`src/rtl/obi_uart.sv`:
```
// obi_uart: memory-mapped 8N1 UART on the internal OBI data bus.
//
// State table, TX FSM:
//   state    | meaning
//   TX_IDLE  | line high, waiting for a byte in the TX FIFO
//   TX_START | driving the start bit (0) for one bit time
//   TX_DATA  | shifting out 8 data bits, LSB first
//   TX_STOP  | driving the stop bit (1); may chain straight into the next frame
//
// State table, RX FSM:
//   state    | meaning
//   RX_IDLE  | waiting for a falling edge on the synchronised line
//   RX_START | waiting half a bit to confirm the start bit
//   RX_DATA  | sampling 8 data bits, one per bit time
//   RX_STOP  | sampling the stop bit, then load or flag a framing error
//
// Ports:
//   clk_i, rst_ni     clock, asynchronous active-low reset
//   obi_req_i         request (already qualified by block select)
//   obi_gnt_o         registered one-cycle grant
//   obi_addr_i        byte address, bits [3:2] select the register
//   obi_we_i, obi_be_i, obi_wdata_i   write controls and data
//   obi_rvalid_o      response valid, cycle after grant
//   obi_rdata_o       read data, zero outside rvalid and for writes
//   uart_tx_o         serial output, idle high
//   uart_rx_i         serial input, asynchronous
//   irq_o             registered level interrupt
module obi_uart #(
  parameter int SOC_ADDR_WIDTH = 32,
  parameter int CLK_FREQ       = 25_000_000,
  parameter int BAUDRATE       = 115200,
  parameter int TX_FIFO_DEPTH  = 8
) (
  input  logic                      clk_i,
  input  logic                      rst_ni,
  input  logic                      obi_req_i,
  output logic                      obi_gnt_o,
  input  logic [SOC_ADDR_WIDTH-1:0] obi_addr_i,
  input  logic                      obi_we_i,
  input  logic [3:0]                obi_be_i,
  input  logic [31:0]               obi_wdata_i,
  output logic                      obi_rvalid_o,
  output logic [31:0]               obi_rdata_o,
  output logic                      uart_tx_o,
  input  logic                      uart_rx_i,
  output logic                      irq_o
);

  localparam int DIV  = (CLK_FREQ + BAUDRATE / 2) / BAUDRATE;
  localparam int HALF = DIV / 2;
  localparam int CW   = $clog2(DIV);
  localparam int AW   = $clog2(TX_FIFO_DEPTH);
  localparam logic [CW-1:0] DIV_M1  = CW'(DIV - 1);
  localparam logic [CW-1:0] HALF_M1 = CW'(HALF - 1);

  typedef enum logic [1:0] {TX_IDLE, TX_START, TX_DATA, TX_STOP} tx_state_e;
  typedef enum logic [1:0] {RX_IDLE, RX_START, RX_DATA, RX_STOP} rx_state_e;

  // ---------------- bus handshake and decode ----------------
  logic        gnt_q, rvalid_q, irq_q;
  logic [31:0] rdata_q, rd_val;
  logic [1:0]  reg_sel, irq_en_q;
  logic        wr_acc, rd_acc, wr_data, wr_irq_en, rd_data, rd_status;

  assign reg_sel   = obi_addr_i[3:2];
  assign wr_acc    = gnt_q & obi_we_i;
  assign rd_acc    = gnt_q & ~obi_we_i;
  assign wr_data   = wr_acc & (reg_sel == 2'd0) & obi_be_i[0];
  assign wr_irq_en = wr_acc & (reg_sel == 2'd2);
  assign rd_data   = rd_acc & (reg_sel == 2'd0);
  assign rd_status = rd_acc & (reg_sel == 2'd1);

  assign obi_gnt_o    = gnt_q;
  assign obi_rvalid_o = rvalid_q;
  assign obi_rdata_o  = rdata_q;
  assign irq_o        = irq_q;

  logic unused_bits;
  assign unused_bits = ^{obi_addr_i[SOC_ADDR_WIDTH-1:4], obi_addr_i[1:0],
                         obi_wdata_i[31:8], obi_be_i[3:1]};

  // ---------------- TX FIFO ----------------
  logic [7:0]  fifo_q [TX_FIFO_DEPTH];
  logic [AW:0] wr_ptr_q, rd_ptr_q;
  logic        tx_full, tx_empty, tx_pop, push, drop_set;

  assign tx_empty = (wr_ptr_q == rd_ptr_q);
  assign tx_full  = (wr_ptr_q[AW] != rd_ptr_q[AW]) &&
                    (wr_ptr_q[AW-1:0] == rd_ptr_q[AW-1:0]);
  // the pop in the same cycle frees a slot, so a full FIFO still accepts
  assign push     = wr_data & (~tx_full | tx_pop);
  assign drop_set = wr_data & tx_full & ~tx_pop;

  always_ff @(posedge clk_i) begin
    if (push) fifo_q[wr_ptr_q[AW-1:0]] <= obi_wdata_i[7:0];
  end

  always_ff @(posedge clk_i or negedge rst_ni) begin
    if (!rst_ni) begin
      wr_ptr_q <= '0;
      rd_ptr_q <= '0;
    end else begin
      if (push)   wr_ptr_q <= wr_ptr_q + (AW+1)'(1);
      if (tx_pop) rd_ptr_q <= rd_ptr_q + (AW+1)'(1);
    end
  end

  // ---------------- TX FSM ----------------
  tx_state_e   tx_state_q, tx_state_d;
  logic [CW-1:0] tx_cnt_q, tx_cnt_d;
  logic [7:0]  tx_shift_q, tx_shift_d;
  logic [2:0]  tx_bit_q, tx_bit_d;
  logic        tx_line_q, tx_line_d, tx_tc, tx_busy;

  assign tx_tc     = (tx_cnt_q == '0);
  assign tx_busy   = (tx_state_q != TX_IDLE);
  assign uart_tx_o = tx_line_q;

  always_comb begin
    tx_state_d = tx_state_q;
    tx_cnt_d   = tx_cnt_q;
    tx_shift_d = tx_shift_q;
    tx_bit_d   = tx_bit_q;
    tx_pop     = 1'b0;
    case (tx_state_q)
      TX_IDLE: begin
        if (!tx_empty) begin
          tx_pop     = 1'b1;
          tx_shift_d = fifo_q[rd_ptr_q[AW-1:0]];
          tx_cnt_d   = DIV_M1;
          tx_state_d = TX_START;
        end
      end
      TX_START: begin
        if (tx_tc) begin
          tx_cnt_d   = DIV_M1;
          tx_bit_d   = 3'd0;
          tx_state_d = TX_DATA;
        end else begin
          tx_cnt_d = tx_cnt_q - CW'(1);
        end
      end
      TX_DATA: begin
        if (tx_tc) begin
          tx_cnt_d = DIV_M1;
          if (tx_bit_q == 3'd7) begin
            tx_state_d = TX_STOP;
          end else begin
            tx_shift_d = {1'b0, tx_shift_q[7:1]};
            tx_bit_d   = tx_bit_q + 3'd1;
          end
        end else begin
          tx_cnt_d = tx_cnt_q - CW'(1);
        end
      end
      TX_STOP: begin
        if (tx_tc) begin
          // chain the next frame without an idle bit
          if (!tx_empty) begin
            tx_pop     = 1'b1;
            tx_shift_d = fifo_q[rd_ptr_q[AW-1:0]];
            tx_cnt_d   = DIV_M1;
            tx_state_d = TX_START;
          end else begin
            tx_state_d = TX_IDLE;
          end
        end else begin
          tx_cnt_d = tx_cnt_q - CW'(1);
        end
      end
      default: tx_state_d = TX_IDLE;
    endcase
    // line level follows the next state so the output is a clean flop
    tx_line_d = 1'b1;
    if (tx_state_d == TX_START)     tx_line_d = 1'b0;
    else if (tx_state_d == TX_DATA) tx_line_d = tx_shift_d[0];
  end

  always_ff @(posedge clk_i or negedge rst_ni) begin
    if (!rst_ni) begin
      tx_state_q <= TX_IDLE;
      tx_cnt_q   <= '0;
      tx_shift_q <= '0;
      tx_bit_q   <= '0;
      tx_line_q  <= 1'b1;
    end else begin
      tx_state_q <= tx_state_d;
      tx_cnt_q   <= tx_cnt_d;
      tx_shift_q <= tx_shift_d;
      tx_bit_q   <= tx_bit_d;
      tx_line_q  <= tx_line_d;
    end
  end

  // ---------------- RX FSM ----------------
  rx_state_e   rx_state_q, rx_state_d;
  logic [CW-1:0] rx_cnt_q, rx_cnt_d;
  logic [7:0]  rx_shift_q, rx_shift_d;
  logic [2:0]  rx_bit_q, rx_bit_d;
  logic [1:0]  rx_sync_q;
  logic        rx_prev_q, rx_s, rx_tc, rx_load, rx_ferr;

  assign rx_s  = rx_sync_q[1];
  assign rx_tc = (rx_cnt_q == '0);

  always_comb begin
    rx_state_d = rx_state_q;
    rx_cnt_d   = rx_cnt_q;
    rx_shift_d = rx_shift_q;
    rx_bit_d   = rx_bit_q;
    rx_load    = 1'b0;
    rx_ferr    = 1'b0;
    case (rx_state_q)
      RX_IDLE: begin
        if (rx_prev_q && !rx_s) begin
          rx_cnt_d   = HALF_M1;
          rx_state_d = RX_START;
        end
      end
      RX_START: begin
        if (rx_tc) begin
          if (rx_s) begin
            rx_state_d = RX_IDLE;
          end else begin
            rx_cnt_d   = DIV_M1;
            rx_bit_d   = 3'd0;
            rx_state_d = RX_DATA;
          end
        end else begin
          rx_cnt_d = rx_cnt_q - CW'(1);
        end
      end
      RX_DATA: begin
        if (rx_tc) begin
          rx_shift_d = {rx_s, rx_shift_q[7:1]};
          rx_cnt_d   = DIV_M1;
          if (rx_bit_q == 3'd7) rx_state_d = RX_STOP;
          else                  rx_bit_d   = rx_bit_q + 3'd1;
        end else begin
          rx_cnt_d = rx_cnt_q - CW'(1);
        end
      end
      RX_STOP: begin
        if (rx_tc) begin
          rx_load    = rx_s;
          rx_ferr    = ~rx_s;
          rx_state_d = RX_IDLE;
        end else begin
          rx_cnt_d = rx_cnt_q - CW'(1);
        end
      end
      default: rx_state_d = RX_IDLE;
    endcase
  end

  always_ff @(posedge clk_i or negedge rst_ni) begin
    if (!rst_ni) begin
      rx_sync_q  <= 2'b11;
      rx_prev_q  <= 1'b1;
      rx_state_q <= RX_IDLE;
      rx_cnt_q   <= '0;
      rx_shift_q <= '0;
      rx_bit_q   <= '0;
    end else begin
      rx_sync_q  <= {rx_sync_q[0], uart_rx_i};
      rx_prev_q  <= rx_s;
      rx_state_q <= rx_state_d;
      rx_cnt_q   <= rx_cnt_d;
      rx_shift_q <= rx_shift_d;
      rx_bit_q   <= rx_bit_d;
    end
  end

  // ---------------- status flags ----------------
  logic [7:0] rx_byte_q;
  logic       rx_valid_q, rx_ovr_q, rx_ferr_q, tx_drop_q;

  // new events win over a STATUS read clear: they were not in the returned value
  always_ff @(posedge clk_i or negedge rst_ni) begin
    if (!rst_ni) begin
      rx_byte_q  <= '0;
      rx_valid_q <= 1'b0;
      rx_ovr_q   <= 1'b0;
      rx_ferr_q  <= 1'b0;
      tx_drop_q  <= 1'b0;
    end else begin
      if (rx_load) begin
        rx_byte_q  <= rx_shift_q;
        rx_valid_q <= 1'b1;
      end else if (rd_data) begin
        rx_valid_q <= 1'b0;
      end
      // a coinciding DATA read consumes the old byte, so no overrun then
      if (rx_load && rx_valid_q && !rd_data) rx_ovr_q <= 1'b1;
      else if (rd_status)                    rx_ovr_q <= 1'b0;
      if (rx_ferr)        rx_ferr_q <= 1'b1;
      else if (rd_status) rx_ferr_q <= 1'b0;
      if (drop_set)       tx_drop_q <= 1'b1;
      else if (rd_status) tx_drop_q <= 1'b0;
    end
  end

  always_comb begin
    rd_val = '0;
    case (reg_sel)
      2'd0:    rd_val = {24'b0, rx_valid_q ? rx_byte_q : 8'h00};
      2'd1:    rd_val = {25'b0, tx_drop_q, rx_ferr_q, rx_ovr_q, rx_valid_q,
                         tx_busy, tx_empty, tx_full};
      2'd2:    rd_val = {30'b0, irq_en_q};
      default: rd_val = '0;
    endcase
  end

  always_ff @(posedge clk_i or negedge rst_ni) begin
    if (!rst_ni) begin
      gnt_q    <= 1'b0;
      rvalid_q <= 1'b0;
      rdata_q  <= '0;
      irq_en_q <= '0;
      irq_q    <= 1'b0;
    end else begin
      gnt_q    <= obi_req_i & ~gnt_q & ~rvalid_q;
      rvalid_q <= gnt_q;
      rdata_q  <= rd_acc ? rd_val : '0;
      if (wr_irq_en) irq_en_q <= obi_wdata_i[1:0];
      irq_q    <= (irq_en_q[0] & rx_valid_q) |
                  (irq_en_q[1] & tx_empty & ~tx_busy);
    end
  end

endmodule

```
`config.mk`:
```
export PLATFORM = ihp-sg13g2
export DESIGN_NAME = obi_uart
export DESIGN_NICKNAME = d
export VERILOG_FILES = /design/src/rtl/obi_uart.sv
export SDC_FILE = /design/constraint.sdc
export NUM_CORES = 1
export LEC_CHECK = 0
export ABC_AREA = 1
export BUFFER_PORTS_ARGS = -buffer_cell sg13g2_buf_2
export CAP_MARGIN = 15
export CORE_MARGIN = 24
export CORE_UTILIZATION = 37
export CTS_CLUSTER_DIAMETER = 100
export CTS_CLUSTER_SIZE = 8
export DETAILED_ROUTE_END_ITERATION = 12
export PLACE_DENSITY = 0.67
export SLEW_MARGIN = 10
export SYNTH_ARGS = -nofsm -noshare
export SYNTH_HDL_FRONTEND = slang
export SYNTH_SLANG_ARGS = --single-unit
```
`constraint.sdc`:
```
create_clock -name clk_i -period 2.26 [get_ports clk_i]
set_clock_uncertainty 0.2 [all_clocks]
set_input_delay 0.226 -clock clk_i [delete_from_list [all_inputs] [get_ports clk_i]]
set_output_delay 0.226 -clock clk_i [all_outputs]
set_load 0.01 [all_outputs]
```
## After elaboration in Yosys (flattened, before gate mapping)

Memories as Yosys holds them, arrays and structs flattened.
Index checks and enable logic that the tools add are counted.

- Register bits: 103
- Output and inout bits: 36
- Memories: 1
- Bits in writable memories: 64
- Input port bits: 73

- Equal/unequal tests: 28
- Bitwise logic cells: 24
- Mux-type cells: 58
- Reduce and logical (&&, ||, !) cells: 26
- Add/sub/neg operators: 6

Memory list:

| memory | words | bits a word | rd ports | clocked after memory_dff | wr ports | RTL line | source |
|---|---|---|---|---|---|---|---|
| fifo_q | 8 | 8 | 1 | 0 | 1 | 83 | `logic [7:0] fifo_q [TX_FIFO_DEPTH];` |

Operator list:

| kind | number |
|---|---|
| two-way mux 8 bit | 13 |
| one-hot mux 8 bit (3 select lines) | 3 |
| two-way mux 32 bit | 1 |
| one-hot mux 8 bit (4 select lines) | 1 |
| inequality test 2 bit (second input constant) | 12 |
| two-way mux 2 bit | 11 |
| two-way mux 3 bit | 7 |
| two-way mux 1 bit | 17 |
| zero test 8 bit | 2 |
| one-hot mux 2 bit (4 select lines) | 2 |
| subtractor 8 x 1 -> 8 bit (second input constant) | 2 |
| AND 1 bit | 15 |
| nonzero test 2 bit | 7 |
| equality test 2 bit (second input constant) | 6 |
| one-hot mux 3 bit (2 select lines) | 2 |
| AND reduction 5 bit | 2 |
| adder 4 x 1 -> 4 bit (second input constant) | 2 |
| equality test 2 x 1 -> 1 bit (second input constant) | 4 |
| AND reduction 4 bit | 2 |
| inverter 1 bit | 7 |
| adder 3 x 1 -> 3 bit (second input constant) | 2 |
| equality test 3 bit (second input constant) | 2 |
| zero test 2 bit | 3 |
| equality test 4 bit | 1 |
| 11 further kinds | 16 |

## Logic depth before layout (Yosys ltp)

Gate-level depths: netlist of run 1.

- Depth in word-level cells: 8
- Gate-level depth with buffers: 14
- Gate-level depth less buffers: 13

## Least setup slack after synthesis of run 1

Ideal clock, no wire load.

- Path kind: reg2reg
- Start: register tx_cnt_q[0]
- End: memory fifo_q[6][4]
- Path buffers: 3
- Cell stages (with the launch flop): 15
- Arrival time: 1.408 ns
- Slack: 0.534 ns
- Clock period less this slack: 1.726 ns
- Path through: dfrbpq_1 -> nor2_2 -> nand3_1 -> nor3_2 -> nand3_1 -> buf_4 -> nand2_2 -> nand2_2 -> nand2_2 -> nand3_1 -> nor2b_1 -> buf_4 -> buf_8 -> nand3_1 -> nand2_1

- Word-level cells in the longest chain between the ends: 7

Ends and longest elaborated chain:

| item | RTL line | source |
|---|---|---|
| from (decl) | 110 | `logic [CW-1:0] tx_cnt_q, tx_cnt_d;` |
| from (signal assigned) | 188 | `tx_cnt_q <= tx_cnt_d;` |
| zero test 8 bit | 115 | `assign tx_tc = (tx_cnt_q == '0);` |
| two-way mux 1 bit | 157 | `if (tx_tc) begin` |
| one-hot mux 1 bit (2 select lines) | 125 | `case (tx_state_q)` |
| OR 1 bit | 91 | `assign push = wr_data & (~tx_full \| tx_pop);` |
| AND 1 bit | 91 |  |
| two-way mux 1 bit | 95 | `if (push) fifo_q[wr_ptr_q[AW-1:0]] <= obi_wdata_i[7:0];` |
| two-way mux 1 bit (not written as such) | 95 |  |
| to (decl) | 83 |  |

No other way between the ends.

## Worst setup path after layout of run 1

- Start: register tx_cnt_q[0]
- End: memory fifo_q[3][3]

The elaborated chain is that of the path after synthesis.

==> results.py, run 1 <==
metrics = {
    "yosys": {
        "synthCells": 750,
        "netlist_area_mm2": 0.0122,
        "ys_types": 29,
        "synth_warnings": 1,
        "synth_seq_cells": 143,
        "seq_area_frac_synth": 0.573,
        "syn_avg_cell_area_um2": 16.3,
    },
    "routing": {
        "drt_iter0_drc": 216,
        "dr_wl_metal4_um": 535,
        "wl_per_cell_um": 21.9,
        "dr_wl_metal3_um": 8990,
        "wirelength_metal2_um": 11100,
        "vias": 5273,
        "drc": 0,
        "wirelength_um": 20700,
        "antenna_left": 0,
        "dr.pass1.iters": 4,
        "viasPerCell": 5.59,
    },
    "setup_path": {
        "critical_path.max_fanout": 8,
        "worst-r2r-cell-count": 10,
        "path_common_cell": "nand2_2",
        "critPathCaptureType": "register",
        "r2r_slack_ns": 0.19,
        "critPathLaunchType": "register",
        "max_stage_delay_ns": 0.26,
        "worstPathArrival_ns": 2.10,
        "cp_cell_sequence": "nor2_2 -> nand3_1 -> nor3_2 -> nand3_1 -> nand2_2 -> nand2_2 -> a21oi_1 -> nand2_2 -> buf_1 -> o21ai_1",
        "crit_required_ns": 2.29,
        "crit_slowest_cell": "a21oi_1",
        "r2r-start": "tx_cnt_q[0]$_DFF_PN0_",
        "critPathKind": "reg -> reg",
        "crit_family": "simple AND/OR/NAND/NOR gates",
        "critPathBufInv": 1,
        "reg2reg_to": "fifo_q[3][3]$_DFFE_PP_",
    },
    "die": {
        "dieWidth_um": 230,
        "taps": 0,
        "coreArea_mm2": 0.0322,
        "initial_core_util": 0.379,
        "num_rows": 47,
        "ios": 109,
        "die_y_um": 230,
        "die_area_mm2": 0.0528,
    },
    "cts": {
        "h-tree-depth": 5,
        "cts.sinks": 143,
        "clkLatencyLatePin_ns": 0.37,
        "cts_buffer_depth": 3,
        "cts_buffers": 49,
        "post-cts-setup-buffers": 0,
        "cts_tree": "built",
        "clockRootBuffer": "buf_8",
        "clkTransAtPathRegs_ns": 0.02,
    },
    "placement": {
        "gp_congestion": 0.480,
        "hpwl_um": 15000,
        "io_buffers": 27,
        "dp.cells": 861,
    },
    "power_and_ir_drop": {
        "internal-power_mw": 6.01,
        "p_per_area_mw_per_mm2": 492,
        "combPwrFrac": 0.065,
        "p_switching_mw": 1.28,
        "power.leakage_nw": 1170,
        "swShare": 0.175,
        "power_frac_clock": 0.414,
        "seq_power_share": 0.522,
        "vdd_drop_max_v": 0.00546,
    },
    "sta": {
        "max_slew_margin": 0.889,
        "max_freq_mhz": 484,
        "worst_slew_pin_slew_ns": 0.279,
        "final_max_slew_viol_count": 0,
        "fin_crit_ns": 2.07,
        "setup_violations": 0,
        "rsz0062_at_grt": "false",
        "min_period_over_period": 0.914,
        "setup_tns_ns": 0,
        "final-hold-violation-count": 0,
        "drv_fanout": 1,
    },
    "min_path": {
        "whs_path_depth": 1,
        "min_from": "obi_rvalid_o$_DFF_PN0_",
        "min_to": "obi_gnt_o$_DFF_PN0_",
        "hp-class": "reg -> reg",
    },
    "job": {
        "max-cap-violations": 0,
    },
    "layout": {
        "drive_above_1_share": 0.103,
        "final_cell_mix": "nand2_1 (143), dfrbpq_1 (143), o21ai_1 (106)",
        "multi_input_area_mm2": 0.00424,
        "nFillCells": 1920,
        "nets": 1004,
        "area.growth.synth_to_final_pct": 21.3,
        "seqCellArea_mm2": 0.00701,
        "fin_cells": 944,
        "n_antenna_cell": 0,
    },
    "global_routing": {
        "grtUsageTotal": 0.0538,
        "grt_pass1_wl_um": 33300,
        "grt_max_degree": 17,
        "gr-total-overflow": 0,
        "grt_pass1_vias": 5502,
        "antenna_found_initial": 0,
    },
    "outcome": {
        "violations": "max-fanout violations",
        "status": "finished, violations left",
    },
}
cells in the mapped netlist, drive strengths merged:
library cell	number	area [um2]
a221oi	14	203
o21ai	106	962
nand3	47	426
mux2	2	36.3
inv	81	446
a21o	5	63.5
xnor2	12	174
buf	51	517
and2	4	36.3
nor3	10	98.0
tiehi	1	7.26
nor2	36	269
nand3b	1	12.7
nand2	157	1190
nor2b	4	36.3
a22oi	19	206
xor2	1	14.5
dfrbpq	143	7010
nand4	5	54.4
tielo	1	7.26
nand2b	32	290
a21oi	18	163
layer usage:
layer   global-route usage  vias up  share of wire
Metal4                   0        0          0.026
Metal2               0.132     2333           0.54
Metal1                   -     2848              -
Metal5                   0        -              0
Metal3              0.0878       92           0.43
area by class of cell:
class	instances	area share
multi-input cells	473	0.286
tie cells	88	0.0431
clock buffers	49	0.101
repair buffers	95	0.0614
inverters	81	0.0301
flip-flops and latches	143	0.472
clock inverters	15	0.00551
power by group through the flow:
stage               Combinational, mW  Clock [mW]  Sequential (mW)
CTS                             0.468        3.05             3.80
detailed placement              0.447           0             3.83
finish                          0.470        3.02             3.80
global placement                0.440           0             3.82
floorplan                       0.384           0             3.79
global route                    0.541        3.19             3.82
stage by stage:
stage	hold WS [ns]	cell area [um2]	util	setup WS, ns	total power, mW
final	0.0520	14800	0.460	0.195	7.29
after global routing	0.0608	14800	0.460	0.0213	7.55
after CTS	0.0547	14800	0.460	0.126	7.32
after detailed placement	-0.0115	12900	0.401	0.148	4.28
after global placement	-0.00914	12900	0.401	0.165	4.26
after floorplan	-0.0164	12800	-	0.534	4.17
worst max path at each step:
| stage | startpoint | to | slack, ns | cells after the start |
|---|---|---|---|---|
| 5_1_grt | tx_cnt_q[0]$_DFF_PN0_ | fifo_q[3][3]$_DFFE_PP_ | 0.02 | 10 |
| 2_1_floorplan | tx_cnt_q[0]$_DFF_PN0_ | fifo_q[6][4]$_DFFE_PP_ | 0.53 | 14 |
| 3_3_place_gp | tx_cnt_q[0]$_DFF_PN0_ | fifo_q[2][7]$_DFFE_PP_ | 0.16 | 12 |
| 6_report | tx_cnt_q[0]$_DFF_PN0_ | fifo_q[3][3]$_DFFE_PP_ | 0.19 | 10 |
| 3_5_place_dp | tx_cnt_q[0]$_DFF_PN0_ | fifo_q[2][5]$_DFFE_PP_ | 0.15 | 12 |
| 4_1_cts | tx_cnt_q[0]$_DFF_PN0_ | fifo_q[2][5]$_DFFE_PP_ | 0.13 | 12 |
logic make-up (layout without fill, tap and decap cells):
group | count (synthesis) | count (layout) | synth area share
other cells | 2 | 88 | 0.00119
mux | 2 | 2 | 0.00297
xor+xnor | 13 | 13 | 0.0154
buf+inv | 132 | 240 | 0.0788
compound gates | 162 | 162 | 0.131
flops | 143 | 143 | 0.573
simple gates | 296 | 296 | 0.197
registers in the layout (all words and copies together) (netlist names), 2 cells and up:
signal / flops
irq_en_q: 2
wr_ptr_q: 4
tx_shift_q: 8
tx_cnt_q: 8
rx_shift_q: 8
rx_byte_q: 8
rx_cnt_q: 8
rx_bit_q: 3
tx_bit_q: 3
rx_sync_q: 2
obi_rdata_o: 8
rd_ptr_q: 4
fifo_q: 64
rx_state_q: 2
tx_state_q: 2
what timing repair did:
item | 4_1_cts | 5_1_grt
hold buffers | 19 | 0
endpoints found under the setup margin | 0 | 8
endpoints found under the hold margin | 68 | 0
resized for setup | 0 | 1
No activity file was read; power rests on OpenSTA's default activity.
==> run 2, diff against run 1 <==
--- a/config.mk
+++ b/config.mk
@@ -5,7 +5,7 @@
 export SDC_FILE = /design/constraint.sdc
 export NUM_CORES = 1
 export LEC_CHECK = 0
-export ABC_AREA = 1
+export ABC_AREA = 0
 export BUFFER_PORTS_ARGS = -buffer_cell sg13g2_buf_2
 export CAP_MARGIN = 15
 export CORE_MARGIN = 24
==> results.py, run 2 <==
metrics = {
    "global_routing": {
        "antenna_found_initial": 0,
        "grt_pass1_wl_um": 31700,
        "gr-total-overflow": 0,
        "grt_pass1_vias": 4827,
        "grt_max_degree": 17,
        "grtUsageTotal": 0.0500,
    },
    "yosys": {
        "synth_warnings": 1,
        "syn_avg_cell_area_um2": 21.0,
        "seq_area_frac_synth": 0.554,
        "netlist_area_mm2": 0.0126,
        "ys.flop_type": "dfrbpq_1",
        "ys_types": 36,
        "synthCells": 602,
        "synth_top_cell_by_area": "dfrbpq_1",
        "ys_top_cells_by_count": "dfrbpq_1 (143), mux2_1 (81), buf_1 (55)",
        "synth_area_leaders": "dfrbpq_1 (55%), mux2_1 (12%), mux4_1 (4.8%)",
        "synth_most_common_cell": "dfrbpq_1",
        "synth_seq_cells": 143,
        "synth_top_area_share": 0.554,
    },
    "routing": {
        "wirelength_metal2_um": 10800,
        "viasPerCell": 5.94,
        "antenna_left": 0,
        "wl_per_cell_um": 25.9,
        "drt_iter0_drc": 251,
        "dr_wl_metal4_um": 177,
        "drc": 0,
        "dr_wl_metal3_um": 8790,
        "dr.pass1.iters": 4,
        "vias": 4520,
        "wirelength_um": 19700,
    },
    "placement": {
        "hpwl_um": 13500,
        "io_buffers": 27,
        "dp.cells": 681,
        "gp_congestion": 0.512,
    },
    "sta": {
        "fin_crit_ns": 2.02,
        "max_slew_margin": 0.790,
        "rsz0062_at_grt": "false",
        "setup_violations": 0,
        "final-hold-violation-count": 0,
        "final_max_slew_viol_count": 0,
        "setup_tns_ns": 0,
        "min_period_over_period": 0.894,
        "max_freq_mhz": 495,
        "worst_slew_pin_slew_ns": 0.526,
        "finalHoldWorstSlack_ns": 0.0537,
        "drv_fanout": 1,
    },
    "min_path": {
        "whs_path_depth": 0,
        "min_from": "obi_gnt_o$_DFF_PN0_",
        "hp-class": "reg -> reg",
        "min_to": "obi_rvalid_o$_DFF_PN0_",
    },
    "layout": {
        "drive_above_1_share": 0.137,
        "fin_cells": 761,
        "n_antenna_cell": 0,
        "final_cell_mix": "dfrbpq_1 (143), mux2_1 (81), tiehi (64)",
        "final_common_cell": "dfrbpq_1",
        "largest_register_ffs": 64,
        "area.growth.synth_to_final_pct": 18.4,
        "nets": 821,
    },
    "power_and_ir_drop": {
        "p_per_area_mw_per_mm2": 486,
        "vdd_drop_max_v": 0.0105,
        "power.leakage_nw": 1270,
    },
    "die": {
        "taps": 0,
        "coreArea_mm2": 0.0335,
        "num_rows": 48,
        "initial_core_util": 0.377,
        "die_y_um": 233,
        "dieWidth_um": 233,
        "ios": 109,
        "die_area_mm2": 0.0542,
    },
    "cts": {
        "cts.sinks": 143,
        "clkTransAtPathRegs_ns": 0.02,
        "cts_tree": "built",
        "cts_buffers": 49,
        "cts_buffer_depth": 3,
        "post-cts-setup-buffers": 0,
        "h-tree-depth": 5,
        "clockRootBuffer": "buf_8",
        "clkLatencyLatePin_ns": 0.37,
    },
    "outcome": {
        "violations": "max-fanout violations",
        "status": "finished, violations left",
    },
    "setup_path": {
        "critPathKind": "reg -> reg",
        "worstPathArrival_ns": 2.07,
        "r2r_slack_ns": 0.24,
        "crit_required_ns": 2.31,
        "worst-r2r-cell-count": 8,
        "reg2reg_to": "fifo_q[7][6]$_DFFE_PP_",
        "critPathLaunchType": "register",
        "critPathCaptureType": "register",
        "critical_path.max_fanout": 8,
        "r2r-start": "tx_cnt_q[4]$_DFF_PN0_",
    },
    "job": {
        "max-cap-violations": 0,
    },
}
## run 2: cell count changes after synthesis, moves of 14 or more
| cell | change |
|---|---|
| nand2_1 | -114 |
| mux2_1 | +79 |
| o21ai_1 | -66 |
| inv_1 | -49 |
| nand3_1 | -38 |
| buf_1 | +23 |
| nand2b_1 | -22 |
| mux4_1 | +16 |
| nand2_2 | -14 |
## run 2: per-layer routing
metal	global-route usage	vias to the layer above	part of all wire
Metal1	-	2430	-
Metal2	0.125	2050	0.55
Metal3	0.0797	40	0.45
Metal4	0	0	0.0090
Metal5	0	-	0
## run 2: power by group
group	internal (mW)	switching (mW)
clock	2.12	0.909
sequential	3.73	0.131
combinational	0.183	0.202
total	6.03	1.24
## run 2: worst max-delay path by stage
stage / startpoint / depth (start not counted) / end
CTS: tx_cnt_q[4]$_DFF_PN0_ / 8 / fifo_q[7][7]$_DFFE_PP_
global placement: tx_cnt_q[4]$_DFF_PN0_ / 8 / fifo_q[7][6]$_DFFE_PP_
finish: tx_cnt_q[4]$_DFF_PN0_ / 8 / fifo_q[7][6]$_DFFE_PP_
global route: tx_cnt_q[4]$_DFF_PN0_ / 8 / fifo_q[7][4]$_DFFE_PP_
detailed placement: tx_cnt_q[4]$_DFF_PN0_ / 8 / fifo_q[7][4]$_DFFE_PP_
floorplan: wr_ptr_q[0]$_DFFE_PN0P_ / 8 / fifo_q[2][0]$_DFFE_PP_
## run 2: repair_timing
| action | 4_1_cts | 5_1_grt |
|---|---|---|
| resized for setup | 0 | 0 |
| hold buffers | 16 | 0 |
| endpoints found under the hold margin | 60 | 0 |
## run 2: metrics by stage
| stage | util | instance area, um2 | power, mW | setup WS [ns] |
|---|---|---|---|---|
| finish | 0.446 | 15000 | 7.28 | 0.239 |
| global route | 0.446 | 15000 | 7.51 | 0.111 |
| CTS | 0.446 | 15000 | 7.31 | 0.232 |
| global placement | 0.391 | 13100 | 4.25 | 0.240 |
| detailed placement | 0.391 | 13100 | 4.26 | 0.253 |
| floorplan | - | 13300 | 4.21 | 0.684 |
## run 2: critical path, cell delays in order (launching register included)
cell and delay [ns]:
dfrbpq_1 0.20, nor4_2 0.27, and3_1 0.22, a221oi_1 0.09
buf_2 0.15, buf_1 0.14, nor4_2 0.28, buf_8 0.18
mux2_1 0.16
## run 2: cell families after synthesis
group | count (synthesis) | share of synthesized area
XOR/XNOR | 16 | 0.0184
AND/OR/NAND/NOR | 142 | 0.107
other | 2 | 0.00115
flip-flops | 143 | 0.554
AO/OA/AOI/OAI | 88 | 0.0698
multiplexers | 105 | 0.177
buffers and inverters | 106 | 0.0729
## run 2: cell type report
| cell class | instances | area (um2) |
|---|---|---|
| tie | 88 | 639 |
| sequential | 143 | 7010 |
| fill | 1899 | 18600 |
| timing repair buffer | 85 | 869 |
| multi-input combinational | 351 | 4700 |
| clock inverter | 15 | 81.6 |
| clock buffer | 49 | 1500 |
| inverter | 30 | 165 |
